`config.mk`:
```
export PLATFORM = asap7
export DESIGN_NAME = multiword_add_seq
export DESIGN_NICKNAME = d
export VERILOG_FILES = /design/src/rtl/multiword_add_pkg.sv /design/src/rtl/nibble_adder_ci.sv /design/src/rtl/multiword_add_seq.sv
export SDC_FILE = /design/constraint.sdc
export NUM_CORES = 1
export LEC_CHECK = 0
export BUFFER_PORTS_ARGS = -buffer_cell BUFx2_ASAP7_75t_R
export CAP_MARGIN = 20
export CORE_MARGIN = 1
export CORE_UTILIZATION = 51
export CORNER = BC
export CTS_CLUSTER_SIZE = 16
export DETAILED_ROUTE_END_ITERATION = 8
export HOLD_SLACK_MARGIN = 3.0
export PLACE_DENSITY_LB_ADDON = 0.3
export SLEW_MARGIN = 20
export SYNTH_ARGS = -nofsm -noshare
export SYNTH_HDL_FRONTEND = slang
export SYNTH_SLANG_ARGS = --single-unit
```
`constraint.sdc`:
```
# times in ps, capacitances in fF
create_clock -name clk -period 214 [get_ports clk]
set_input_delay 42.8 -clock clk [delete_from_list [all_inputs] [get_ports clk]]
set_output_delay 42.8 -clock clk [all_outputs]
set_load 2 [all_outputs]
```
`src/rtl/multiword_add_pkg.sv`:
```
// Shared types and constants for the nibble-serial multiword adder.
package multiword_add_pkg;

    localparam int unsigned SLICE_W = 4;

    typedef enum logic [1:0] {
        IDLE = 2'd0,
        RUN  = 2'd1,
        DONE = 2'd2
    } mwa_state_t;

endpackage

```
`src/rtl/nibble_adder_ci.sv`:
```
// 4-bit ripple-carry adder slice with carry-in; purely combinational.
module nibble_adder_ci (
    input  logic [3:0] a,
    input  logic [3:0] b,
    input  logic       ci,
    output logic [3:0] sum,
    output logic       co
);

    // Ripple the carry bit by bit from the LSB.
    always_comb begin
        logic c;
        c   = ci;
        sum = '0;
        for (int i = 0; i < 4; i++) begin
            sum[i] = a[i] ^ b[i] ^ c;
            c      = (a[i] & b[i]) | (c & (a[i] ^ b[i]));
        end
        co = c;
    end

endmodule

```
`src/rtl/multiword_add_seq.sv`:
```
// Nibble-serial (4*NWORDS)-bit adder with valid/ready operand and result handshakes.
// Optional subtract support (in_sub port) when MULTIWORD_ADD_SUB_EN is defined.
module multiword_add_seq
    import multiword_add_pkg::*;
#(
    parameter int unsigned NWORDS = 4
) (
    input  logic                      clk,
    input  logic                      rst,
    input  logic                      in_valid,
    output logic                      in_ready,
    input  logic [SLICE_W*NWORDS-1:0] in_a,
    input  logic [SLICE_W*NWORDS-1:0] in_b,
`ifdef MULTIWORD_ADD_SUB_EN
    input  logic                      in_sub,
`endif
    output logic                      out_valid,
    input  logic                      out_ready,
    output logic [SLICE_W*NWORDS-1:0] out_sum,
    output logic                      out_carry,
    output logic                      busy
);

    localparam int unsigned W     = SLICE_W * NWORDS;
    localparam int unsigned CNT_W = $clog2(NWORDS + 1);

    mwa_state_t           state_q;
    mwa_state_t           state_d;
    logic [CNT_W-1:0]     cnt_q;
    logic [W-1:0]         a_q;
    logic [W-1:0]         b_q;
    logic [W-1:0]         res_q;
    logic                 carry_q;

    logic                 sub_c;
    logic                 accept_c;
    logic                 last_c;
    logic [SLICE_W-1:0]   slice_sum_c;
    logic                 slice_co_c;
    logic [W-1:0]         res_next_c;

`ifdef MULTIWORD_ADD_SUB_EN
    assign sub_c = in_sub;
`else
    assign sub_c = 1'b0;
`endif

    // Handshake and sequencing decodes.
    assign in_ready   = (state_q == IDLE) && !rst;
    assign busy       = (state_q != IDLE);
    assign out_valid  = (state_q == DONE);
    assign accept_c   = in_valid && in_ready;
    assign last_c     = (state_q == RUN) && (cnt_q == CNT_W'(NWORDS - 1));
    // New nibble enters at the MSB end; works for NWORDS=1 as well.
    assign res_next_c = W'({slice_sum_c, res_q} >> SLICE_W);

    // Single shared adder slice working on the low nibble of each operand register.
    nibble_adder_ci u_slice (
        .a   (a_q[SLICE_W-1:0]),
        .b   (b_q[SLICE_W-1:0]),
        .ci  (carry_q),
        .sum (slice_sum_c),
        .co  (slice_co_c)
    );

    // State register.
    always_ff @(posedge clk) begin
        if (rst) state_q <= IDLE;
        else     state_q <= state_d;
    end

    // Next-state logic.
    always_comb begin
        state_d = state_q;
        case (state_q)
            IDLE:    if (accept_c)  state_d = RUN;
            RUN:     if (last_c)    state_d = DONE;
            DONE:    if (out_ready) state_d = IDLE;
            default:                state_d = IDLE;
        endcase
    end

    // Operand capture, nibble shifting, carry chaining and result load.
    always_ff @(posedge clk) begin
        if (rst) begin
            cnt_q     <= '0;
            a_q       <= '0;
            b_q       <= '0;
            res_q     <= '0;
            carry_q   <= 1'b0;
            out_sum   <= '0;
            out_carry <= 1'b0;
        end else begin
            case (state_q)
                IDLE: begin
                    if (accept_c) begin
                        a_q     <= in_a;
                        b_q     <= sub_c ? ~in_b : in_b;
                        carry_q <= sub_c;
                        cnt_q   <= '0;
                    end
                end
                RUN: begin
                    a_q     <= a_q >> SLICE_W;
                    b_q     <= b_q >> SLICE_W;
                    res_q   <= res_next_c;
                    carry_q <= slice_co_c;
                    cnt_q   <= cnt_q + CNT_W'(1);
                    if (last_c) begin
                        out_sum   <= res_next_c;
                        out_carry <= slice_co_c;
                    end
                end
                default: ;
            endcase
        end
    end

endmodule

```
==> out/qor.txt, run 1 <==
=======================================================================================
Max-capacitance violation count                                                       0
Diodes inserted                                                                       0
Number of buffers added on ports                                                     55
Critical Path Start Type                                                       register
Failing checks                                                             negative setup slack
Critical Path End Type                                                         register
Area of the core region                                                       85.26 um2
Largest net degree at the start of global routing                                    33
Power density of the placed cells                                          20010 nW/um2
HPWL after detailed placement                                                  537.4 um
Peak ir drop on the vdd network                                                 4887 uV
Synthesized Nets                                                                    375
Clock group share of total power                                                  26.7%
First-pass GRT wire length                                                      1263 um
Largest fanout on the critical path                                                   2
DRC violations left                                                                   0
GR Overflow Total                                                                     0
# rows                                                                               34
Die Area                                                                      129.2 um2
Drt total wl                                                                     754 um
Syn Inst Count                                                                      335
Portion of the post-synthesis area used by sequential elements                   43.66%
Crit Path Category                                                         register to register
Switching share of total power                                                   28.88%
Number of optimization iterations in the first detailed-route pass                    4
Setup repair after global routing missed its margin                                 yes
Switching component of the power                                               296.4 uW
Layout net count                                                                    427
Setup skew after layout                                                        3.987 ps
Part of the total power dissipated in sequential elements                         53.1%
Library cell used as clock root buffer                                            BUFx2
Number of top-level pins                                                             56
Power share of the combinational group                                            20.2%
Area grow syn2layout                                                             14.60%
DP Worst Slack                                                                -8.069 ps
Height of the die                                                              11.37 um
Total number of vias                                                               2969
Tightest Hold Check Type                                                   primary input to register
Via-per-instance ratio                                                            6.454
DR WL/cell                                                                     1.639 um
Total placed cells including tap cells                                              441
Endpoint arrival time on the critical path                                       256 ps
Tightest slew margin relative to the limit                                       73.20%
Max Root-Sink Buffers                                                                 2
Final Max Tran Viols                                                                  0
Setup-failing EPs final                                                               2
Clock sink total                                                                     67
Clock slew seen by the registers of the worst setup and hold paths                24 ps
Static leakage                                                                 29.94 nW
Vias in the first global route                                                     2959
Final standard cell utilization of the core                                      60.14%
Area of the mapped netlist                                                    44.75 um2
CTS tree                                                                           done
Setup TNS after final layout                                                  -7.789 ps
Achievable clock frequency                                                     4588 MHz
Share of cells above drive strength 1                                            35.20%
Skew-Pair Late Insertion Delay                                                    45 ps
Post-synthesis async set-or-reset flop share                                         0%
Status                                                                     complete, but fails checks
Htree depth                                                                           3
Most frequently used cell type in the post-synthesis netlist                      INVx1
Count of cell types in the netlist                                                   27
Worst Hold Slack                                                               7.053 ps
Transition time of the tightest slew-check pin                                 85.75 ps
Fraction of the cycle the final worst path needs                                 101.8%
Hold violation total from the final report                                            0
Top FF cell, synth                                                             DFFHQNx1
Final setup margin                                                            -3.949 ps
Required time worst endpoint                                                     252 ps
Synth warnings                                                                        1
Number of synthesized register bits                                                  67
Global placement routability congestion                                          0.5267
Chip Width                                                                     11.37 um
Number of violations reported at the end of detailed-routing iteration 0            113
Post-layout min period                                                         217.9 ps
Largest cells by area after synthesis                                      DFFHQNx1, AOI221x1, OA211x2
Initial core utilization                                                         52.48%
TritonCTS Buffers                                                                     9
Internal power                                                                 729.7 uW
Share of Yosys cell area claimed by the top area cell type                       43.66%
Post-DRT Antenna Nets                                                                 0
Most instantiated cells after synthesis                                    INVx1, DFFHQNx1, OA211x2
Cell accounting for the most synthesized area                                  DFFHQNx1
Post-synthesis area per instance                                             0.1336 um2
Number of standard cells in the layout, taps in and fillers out                     460
Overall fraction of global-route tracks in use                                   7.695%
=======================================================================================
final timing paths:
path,startpoint,end,slack [ps],depth (start not counted)
worst max register to register,a_q[0],res_q[15],-4,10
worst max-delay path,a_q[0],res_q[15],-4,10
worst min register to register,a_q[7],a_q[7],43,1
worst min-delay path,in_b[15],b_q[15],7,2
routing by layer:
layer / track usage, % / wire, um / up-vias / part of all wire, %
M1: - / - / 1239 / -
M2: 16.25 / 296 / 1541 / 39
M3: 15.63 / 366 / 153 / 49
M4: 2.938 / 65 / 36 / 8.6
M5: 2.748 / 26 / 0 / 3.4
M6: 0 / 0 / 0 / 0
M7: 0 / 0 / - / 0
placed cells by master, fill, tap and decap left out, drive strengths merged:
cell	count
BUF	83
INV	74
DFFHQN	67
OA211	30
AO21	26
AOI221	24
AND3	17
OR3	13
OR2	13
NAND2	11
AO32	10
OAI21	8
NOR2	4
FA	4
AND2	2
AND4	2
AOI211	1
AOI21	1
OA21	1
NOR3	1
logic make-up after synthesis:
logic type	share of synthesized area (%)
AND/OR/NAND/NOR	12.74
AO/OA/AOI/OAI	29.42
buffers and inverters	12.35
flip-flops	43.66
adder cells (fa/ha/maj)	1.825
flip-flops by register name, indices dropped and copies added (netlist names):
signal / flops
a_q: 16
b_q: 16
out_sum: 16
res_q: 12
cnt_q: 3
state_q: 2
carry_q: 1
out_carry: 1
per-stage QoR:
stage	power [mW]	area [um2]
finish	1.026	51.28
global route	1.055	51.28
CTS	1.026	51.04
detailed placement	0.7649	49.44
global placement	0.7636	49.44
floorplan	0.7353	44.75
critical path, stage by stage (launching register included):
cell and delay [ps]:
DFFHQNx1 44, INVx2 9, FAx1 17, INVx1 12
FAx1 16, INVx1 12, FAx1 16, INVx1 13
FAx1 39, INVx1 11, OA211x2 20
power by group through the flow:
stage	clock network (mW)	logic [mW]	registers [mW]
6_report	0.274	0.208	0.545
5_1_grt	0.290	0.219	0.547
4_1_cts	0.275	0.205	0.545
3_5_place_dp	0	0.201	0.564
3_3_place_gp	0	0.200	0.563
2_1_floorplan	0	0.174	0.561
final cells by class:
type | count | area [um2]
Timing Repair Buffer | 68 | 5.438
Clock buffer | 15 | 1.225
Fill cell | 475 | 33.99
Tap cell | 68 | 1.983
Sequential cell | 67 | 19.54
Multi-Input combinational cell | 168 | 19.74
Inverter | 73 | 3.281
Clock inverter | 1 | 0.07290
timing repair:
item	4_1_cts	5_1_grt
endpoints found under the setup margin	5	4
setup buffers	1	2
gates resized for setup	8	4
hold buffers	0	0
pin swaps	0	2
(Power assumes the default switching activity.)
==> run 2: changes to the inputs <==
--- a/config.mk
+++ b/config.mk
@@ -8,7 +8,7 @@
 export BUFFER_PORTS_ARGS = -buffer_cell BUFx2_ASAP7_75t_R
 export CAP_MARGIN = 20
 export CORE_MARGIN = 1
-export CORE_UTILIZATION = 51
+export CORE_UTILIZATION = 61
 export CORNER = BC
 export CTS_CLUSTER_SIZE = 16
 export DETAILED_ROUTE_END_ITERATION = 8
==> constraint.sdc (replaced) <==
# times in ps, capacitances in fF
create_clock -name clk -period 260 [get_ports clk]
set_input_delay 52 -clock clk [delete_from_list [all_inputs] [get_ports clk]]
set_output_delay 52 -clock clk [all_outputs]
set_load 2 [all_outputs]
==> run 2 against run 1 <==
Compared with the run above: the run now ends clean; critical endpoint is now in_ready; power is 12% lower; sequential power is 18% lower; register-to-register slack better by 33 ps; cell count is 3.0% lower; first-iteration DRC count is 54% lower; clock power is 6% higher; count of clock-buffer cells in the layout is 1 lower.
==> out/qor.txt, run 2 (synthesis gave the netlist of run 1 again) <==
=======================================================================================
Status                                                                     finished clean
Transition time of the tightest slew-check pin                                 100.6 ps
Delay of the slowest critical-path stage                                          48 ps
Power share of the combinational group                                            17.8%
Internal power                                                                 652.4 uW
Final Max Tran Viols                                                                  0
Number of buffers added for setup after CTS                                           0
Clock sink total                                                                     67
Number of buffers and inverters on the critical path                                  2
Vias in the first global route                                                     2941
Via-per-instance ratio                                                            6.803
Top Registers                                                              a_q (16), b_q (16), out_sum (16)
Setup skew after layout                                                        3.824 ps
DR WL/cell                                                                     1.695 um
First-pass GRT wire length                                                      1268 um
HPWL after detailed placement                                                    539 um
Leading cell types in the layout, fill and taps excluded                   INVx1, DFFHQNx1, BUFx2
Post-DRT Antenna Nets                                                                 0
Setup TNS after final layout                                                       0 ps
Switching share of total power                                                   27.60%
Htree depth                                                                           3
Fraction of the cycle the final worst path needs                                 92.47%
Endpoint arrival time on the critical path                                       188 ps
Global placement routability congestion                                          0.5209
Crit Path Category                                                         register to output port
Number of standard cells in the layout, taps in and fillers out                     446
Layout net count                                                                    419
Initial core utilization                                                         62.66%
Max-capacitance violation count                                                       0
Placed instance area                                                          48.71 um2
Peak ir drop on the vdd network                                                 5051 uV
Hold violation total from the final report                                            0
Part of the total power dissipated in sequential elements                         49.8%
Switching component of the power                                               248.7 uW
Chip Width                                                                     10.56 um
GR Overflow Total                                                                     0
Static leakage                                                                 29.10 nW
Library cell used as clock root buffer                                            BUFx2
Critical path, cell by cell                                                BUFx3, NAND2x1, NOR2x1, BUFx2
Die Area                                                                      111.6 um2
CTS tree                                                                           done
Largest fanout on the critical path                                                  32
Number of top-level pins                                                             56
Tightest slew margin relative to the limit                                       68.57%
Achievable clock frequency                                                     4160 MHz
Critical Path End Type                                                      output port
Skew-Pair Late Insertion Delay                                                    45 ps
Clock slew seen by the registers of the worst setup and hold paths                26 ps
Total number of vias                                                               3034
Overall fraction of global-route tracks in use                                   8.840%
Required time worst endpoint                                                     208 ps
Area grow syn2layout                                                             12.84%
Design area                                                                   50.49 um2
PostCTS Resize Cnt                                                                    0
Height of the die                                                              10.56 um
Clock group share of total power                                                  32.3%
Share of cells above drive strength 1                                            32.81%
Tightest Hold Check Type                                                   primary input to register
TritonCTS Buffers                                                                     9
CTS hold repair buffers                                                               0
# rows                                                                               31
Setup repair after global routing missed its margin                                  no
Max Root-Sink Buffers                                                                 2
Leading cell type in the layout, fill and taps excluded                           INVx1
Setup-failing EPs final                                                               0
Critical Path Start Type                                                       register
Power density of the placed cells                                          17850 nW/um2
Drt total wl                                                                     756 um
Number of violations reported at the end of detailed-routing iteration 0             52
Diodes inserted                                                                       0
Top cell family by delay on the critical path                              buffers and inverters
Largest net degree at the start of global routing                                    42
Number of buffers added on ports                                                     55
DRC violations left                                                                   0
Total placed cells including tap cells                                              430
Number of optimization iterations in the first detailed-route pass                    3
Area of the core region                                                       71.41 um2
Critical-path top delay cell                                                   DFFHQNx1
Post-layout min period                                                         240.4 ps
=======================================================================================
## run 2: cell types whose count changed in the layout (fill, tap and decap cells not counted), sizes merged
cell / change
INV: +1
BUF: -9
## run 2: layout make-up
type / instances / area (um2)
Sequential cell: 67 / 19.54
Clock inverter: 2 / 0.1458
Timing Repair Buffer: 60 / 4.447
Clock buffer: 14 / 1.633
Fill cell: 384 / 20.92
Multi-Input combinational cell: 168 / 19.68
Tap cell: 62 / 1.808
Inverter: 73 / 3.237
## run 2: routing by layer
metal / GRT usage [%] / routed length (um)
M2: 17.90 / 278
M3: 18.47 / 380
M4: 3.286 / 71
M5: 3.343 / 25
M6: 0 / 0
M7: 0 / 0
## run 2: metrics by stage
step / hold WS [ps] / util (%) / total power, mW / setup WS [ps]
CTS: 16.11 / 70.70 / 0.9016 / 20.17
floorplan: 40.58 / - / 0.6052 / 44.27
global placement: 41.96 / 68.21 / 0.6223 / 39.75
finish: 16.69 / 70.70 / 0.9011 / 19.59
detailed placement: 41.99 / 68.21 / 0.6249 / 30.78
global route: 14.66 / 70.70 / 0.9227 / 9.658
## run 2: worst paths after layout
kind | slack (ps) | to | depth (start not counted) | start
max | 20 | in_ready | 4 | state_q[0]
min reg2reg | 43 | b_q[5] | 1 | b_q[5]
min | 17 | b_q[13] | 2 | in_b[13]
max reg2reg | 30 | out_sum[15] | 10 | b_q[0]
## run 2: power by group through the flow
| stage | sequential (mW) | clock [mW] | combinational, mW |
|---|---|---|---|
| finish | 0.449 | 0.291 | 0.161 |
| global placement | 0.464 | 0 | 0.158 |
| global route | 0.451 | 0.303 | 0.169 |
| CTS | 0.449 | 0.292 | 0.161 |
| detailed placement | 0.464 | 0 | 0.161 |
| floorplan | 0.462 | 0 | 0.144 |
==> run 3: changes to the inputs <==
--- a/config.mk
+++ b/config.mk
@@ -17,4 +17,6 @@
 export SLEW_MARGIN = 20
 export SYNTH_ARGS = -nofsm -noshare
 export SYNTH_HDL_FRONTEND = slang
+export SYNTH_HIERARCHICAL = 1
+export SYNTH_MINIMUM_KEEP_SIZE = 0
 export SYNTH_SLANG_ARGS = --single-unit
==> run 3 against run 2 <==
Compared with the run above: sequential cell count unchanged; sequential share of layout area down 0.79 points; largest cell class unchanged; critical path depth unchanged; core utilization up 1.0 points; highest routed layer unchanged; critical endpoint unchanged; global-route usage about the same.
==> out/qor.txt, run 3 <==
=======================================================================================
Area of the core region                                                       71.86 um2
GR Overflow Total                                                                     0
Area grow syn2layout                                                             12.51%
Critical Path End Type                                                      output port
Setup TNS after final layout                                                       0 ps
Diodes inserted                                                                       0
Design area                                                                   51.54 um2
Chip Width                                                                     10.67 um
Number of optimization iterations in the first detailed-route pass                    4
DR WL/cell                                                                     1.615 um
Clock sink total                                                                     67
Setup repair after global routing missed its margin                                  no
CTS hold repair buffers                                                               0
Global placement routability congestion                                          0.5448
Largest cells by area after synthesis                                      DFFHQNx1, OA211x2, AO21x1
Number of buffers and inverters on the critical path                                  2
First-pass GRT wire length                                                      1313 um
Crit Path Category                                                         register to output port
Share of Yosys cell area claimed by the top area cell type                       42.65%
Vias in the first global route                                                     3074
Drt total wl                                                                     777 um
Leading cell type in the layout, fill and taps excluded                        DFFHQNx1
Post-synthesis async set-or-reset flop share                                         0%
Top FF cell, synth                                                             DFFHQNx1
Number of buffers added for setup after CTS                                           0
Fraction of the cycle the final worst path needs                                 95.82%
Max-capacitance violation count                                                       0
Number of violations reported at the end of detailed-routing iteration 0             97
Status                                                                     finished clean
Setup-failing EPs final                                                               0
Largest net degree at the start of global routing                                    75
Height of the die                                                              10.67 um
Filler cells                                                                        409
Syn Inst Count                                                                      371
HPWL after detailed placement                                                  525.9 um
Skew-Pair Late Insertion Delay                                                    46 ps
Required time worst endpoint                                                     208 ps
Count of cell types in the netlist                                                   26
Post-synthesis area per instance                                             0.1235 um2
Die Area                                                                      113.7 um2
Transition time of the tightest slew-check pin                                 94.14 ps
Largest fanout on the critical path                                                  34
Area of the mapped netlist                                                    45.81 um2
Power density of the placed cells                                          17170 nW/um2
Max Root-Sink Buffers                                                                 2
Total placed cells including tap cells                                              465
Portion of the post-synthesis area used by sequential elements                   42.65%
Critical Path Start Type                                                       register
DRC violations left                                                                   0
Placed instance area                                                          49.66 um2
Synthesized Nets                                                                    411
Delay of the slowest critical-path stage                                          58 ps
Peak ir drop on the vdd network                                                 3774 uV
Share of cells above drive strength 1                                            37.47%
Hold violation total from the final report                                            0
TritonCTS Buffers                                                                     9
CTS tree                                                                           done
Total number of vias                                                               3257
Most frequently used cell type in the post-synthesis netlist                   DFFHQNx1
Critical path, cell by cell                                                BUFx3, NAND2x1, NOR2x1, BUFx2
Tightest slew margin relative to the limit                                       70.58%
Htree depth                                                                           3
Final Max Tran Viols                                                                  0
Clock slew seen by the registers of the worst setup and hold paths                26 ps
Via-per-instance ratio                                                            6.771
Top cell family by delay on the critical path                                flip-flops
Static leakage                                                                 31.56 nW
Critical-path top delay cell                                                   DFFHQNx1
Library cell used as clock root buffer                                            BUFx2
Top Registers                                                              a_q (16), b_q (16), out_sum (16)
Worst Hold Slack                                                               16.41 ps
PostCTS Resize Cnt                                                                    0
Cell accounting for the most synthesized area                                  DFFHQNx1
Post-DRT Antenna Nets                                                                 0
Endpoint arrival time on the critical path                                       197 ps
Number of synthesized register bits                                                  67
Achievable clock frequency                                                     4014 MHz
Setup skew after layout                                                        3.814 ps
Overall fraction of global-route tracks in use                                   8.877%
Tightest Hold Check Type                                                   primary input to register
Sequential cell area                                                          19.54 um2
Leading cell types in the layout, fill and taps excluded                   DFFHQNx1, INVx1, BUFx2
Area taken by multi-input logic gates                                         19.89 um2
# rows                                                                               31
Post-layout min period                                                         249.1 ps
Most instantiated cells after synthesis                                    DFFHQNx1, INVx1, AO21x1
Number of buffers added on ports                                                     55
Number of standard cells in the layout, taps in and fillers out                     481
Layout net count                                                                    454
Initial core utilization                                                         63.74%
Number of top-level pins                                                             56
Synth warnings                                                                       33
=======================================================================================
[run 3: cells by family after synthesis]
kind of cell    count (synthesis)  synth area share [%]
compound gates                124                 28.13
fa+ha+maj                       4                 1.782
simple gates                   70                 13.49
flops                          67                 42.65
buf+inv                       106                 13.94
[run 3: per-layer routing]
layer	wire length, um	part of all wire [%]	GRT usage [%]
M7	0	0	0
M5	26	3.3	2.888
M3	383	49	17.22
M2	281	36	19.51
M6	0	0	0
M4	85	11	3.931
[run 3: final timing paths]
kind | depth (start not counted) | slack (ps) | to | startpoint
setup / recovery | 4 | 11 | in_ready | state_q[1]
hold reg to reg | 2 | 47 | a_q[14] | a_q[14]
setup reg to reg | 11 | 18 | res_q[15] | b_q[0]
hold / removal | 2 | 16 | state_q[1] | rst
[run 3: where the power goes]
group | switching [mW] | total (mW) | internal [mW]
Clock | 0.151 | 0.310 | 0.158
Sequential | 0.00781 | 0.424 | 0.416
Combinational | 0.0737 | 0.151 | 0.0771
[run 3: through the flow]
stage | utilization [%] | total power [mW] | setup WS (ps)
after floorplan | - | 0.5682 | 22.44
after global placement | 69.10 | 0.5881 | 20.15
after detailed placement | 69.10 | 0.5900 | 14.52
after CTS | 71.72 | 0.8851 | 11.12
after global routing | 71.72 | 0.9044 | 3.106
final | 71.72 | 0.8847 | 10.86
[run 3: area by class of cell]
| class | instances | share of cell area [%] |
|---|---|---|
| Clock buffer | 12 | 3.027 |
| Tap cell | 62 | 3.508 |
| Multi-Input combinational cell | 198 | 38.59 |
| Timing Repair Buffer | 64 | 9.533 |
| Inverter | 74 | 6.818 |
| Clock inverter | 4 | 0.6223 |
| Sequential cell | 67 | 37.91 |
[run 3: worst reg2reg max path: cells and delay by family, from the launching register on]
kind / cells / stage delay [ps]
AOI/OAI and AO/OA: 1 / 25
DFF: 1 / 39
adders and majority gates: 4 / 114
buffers and inverters: 5 / 45
and+or+nand+nor: 1 / 19
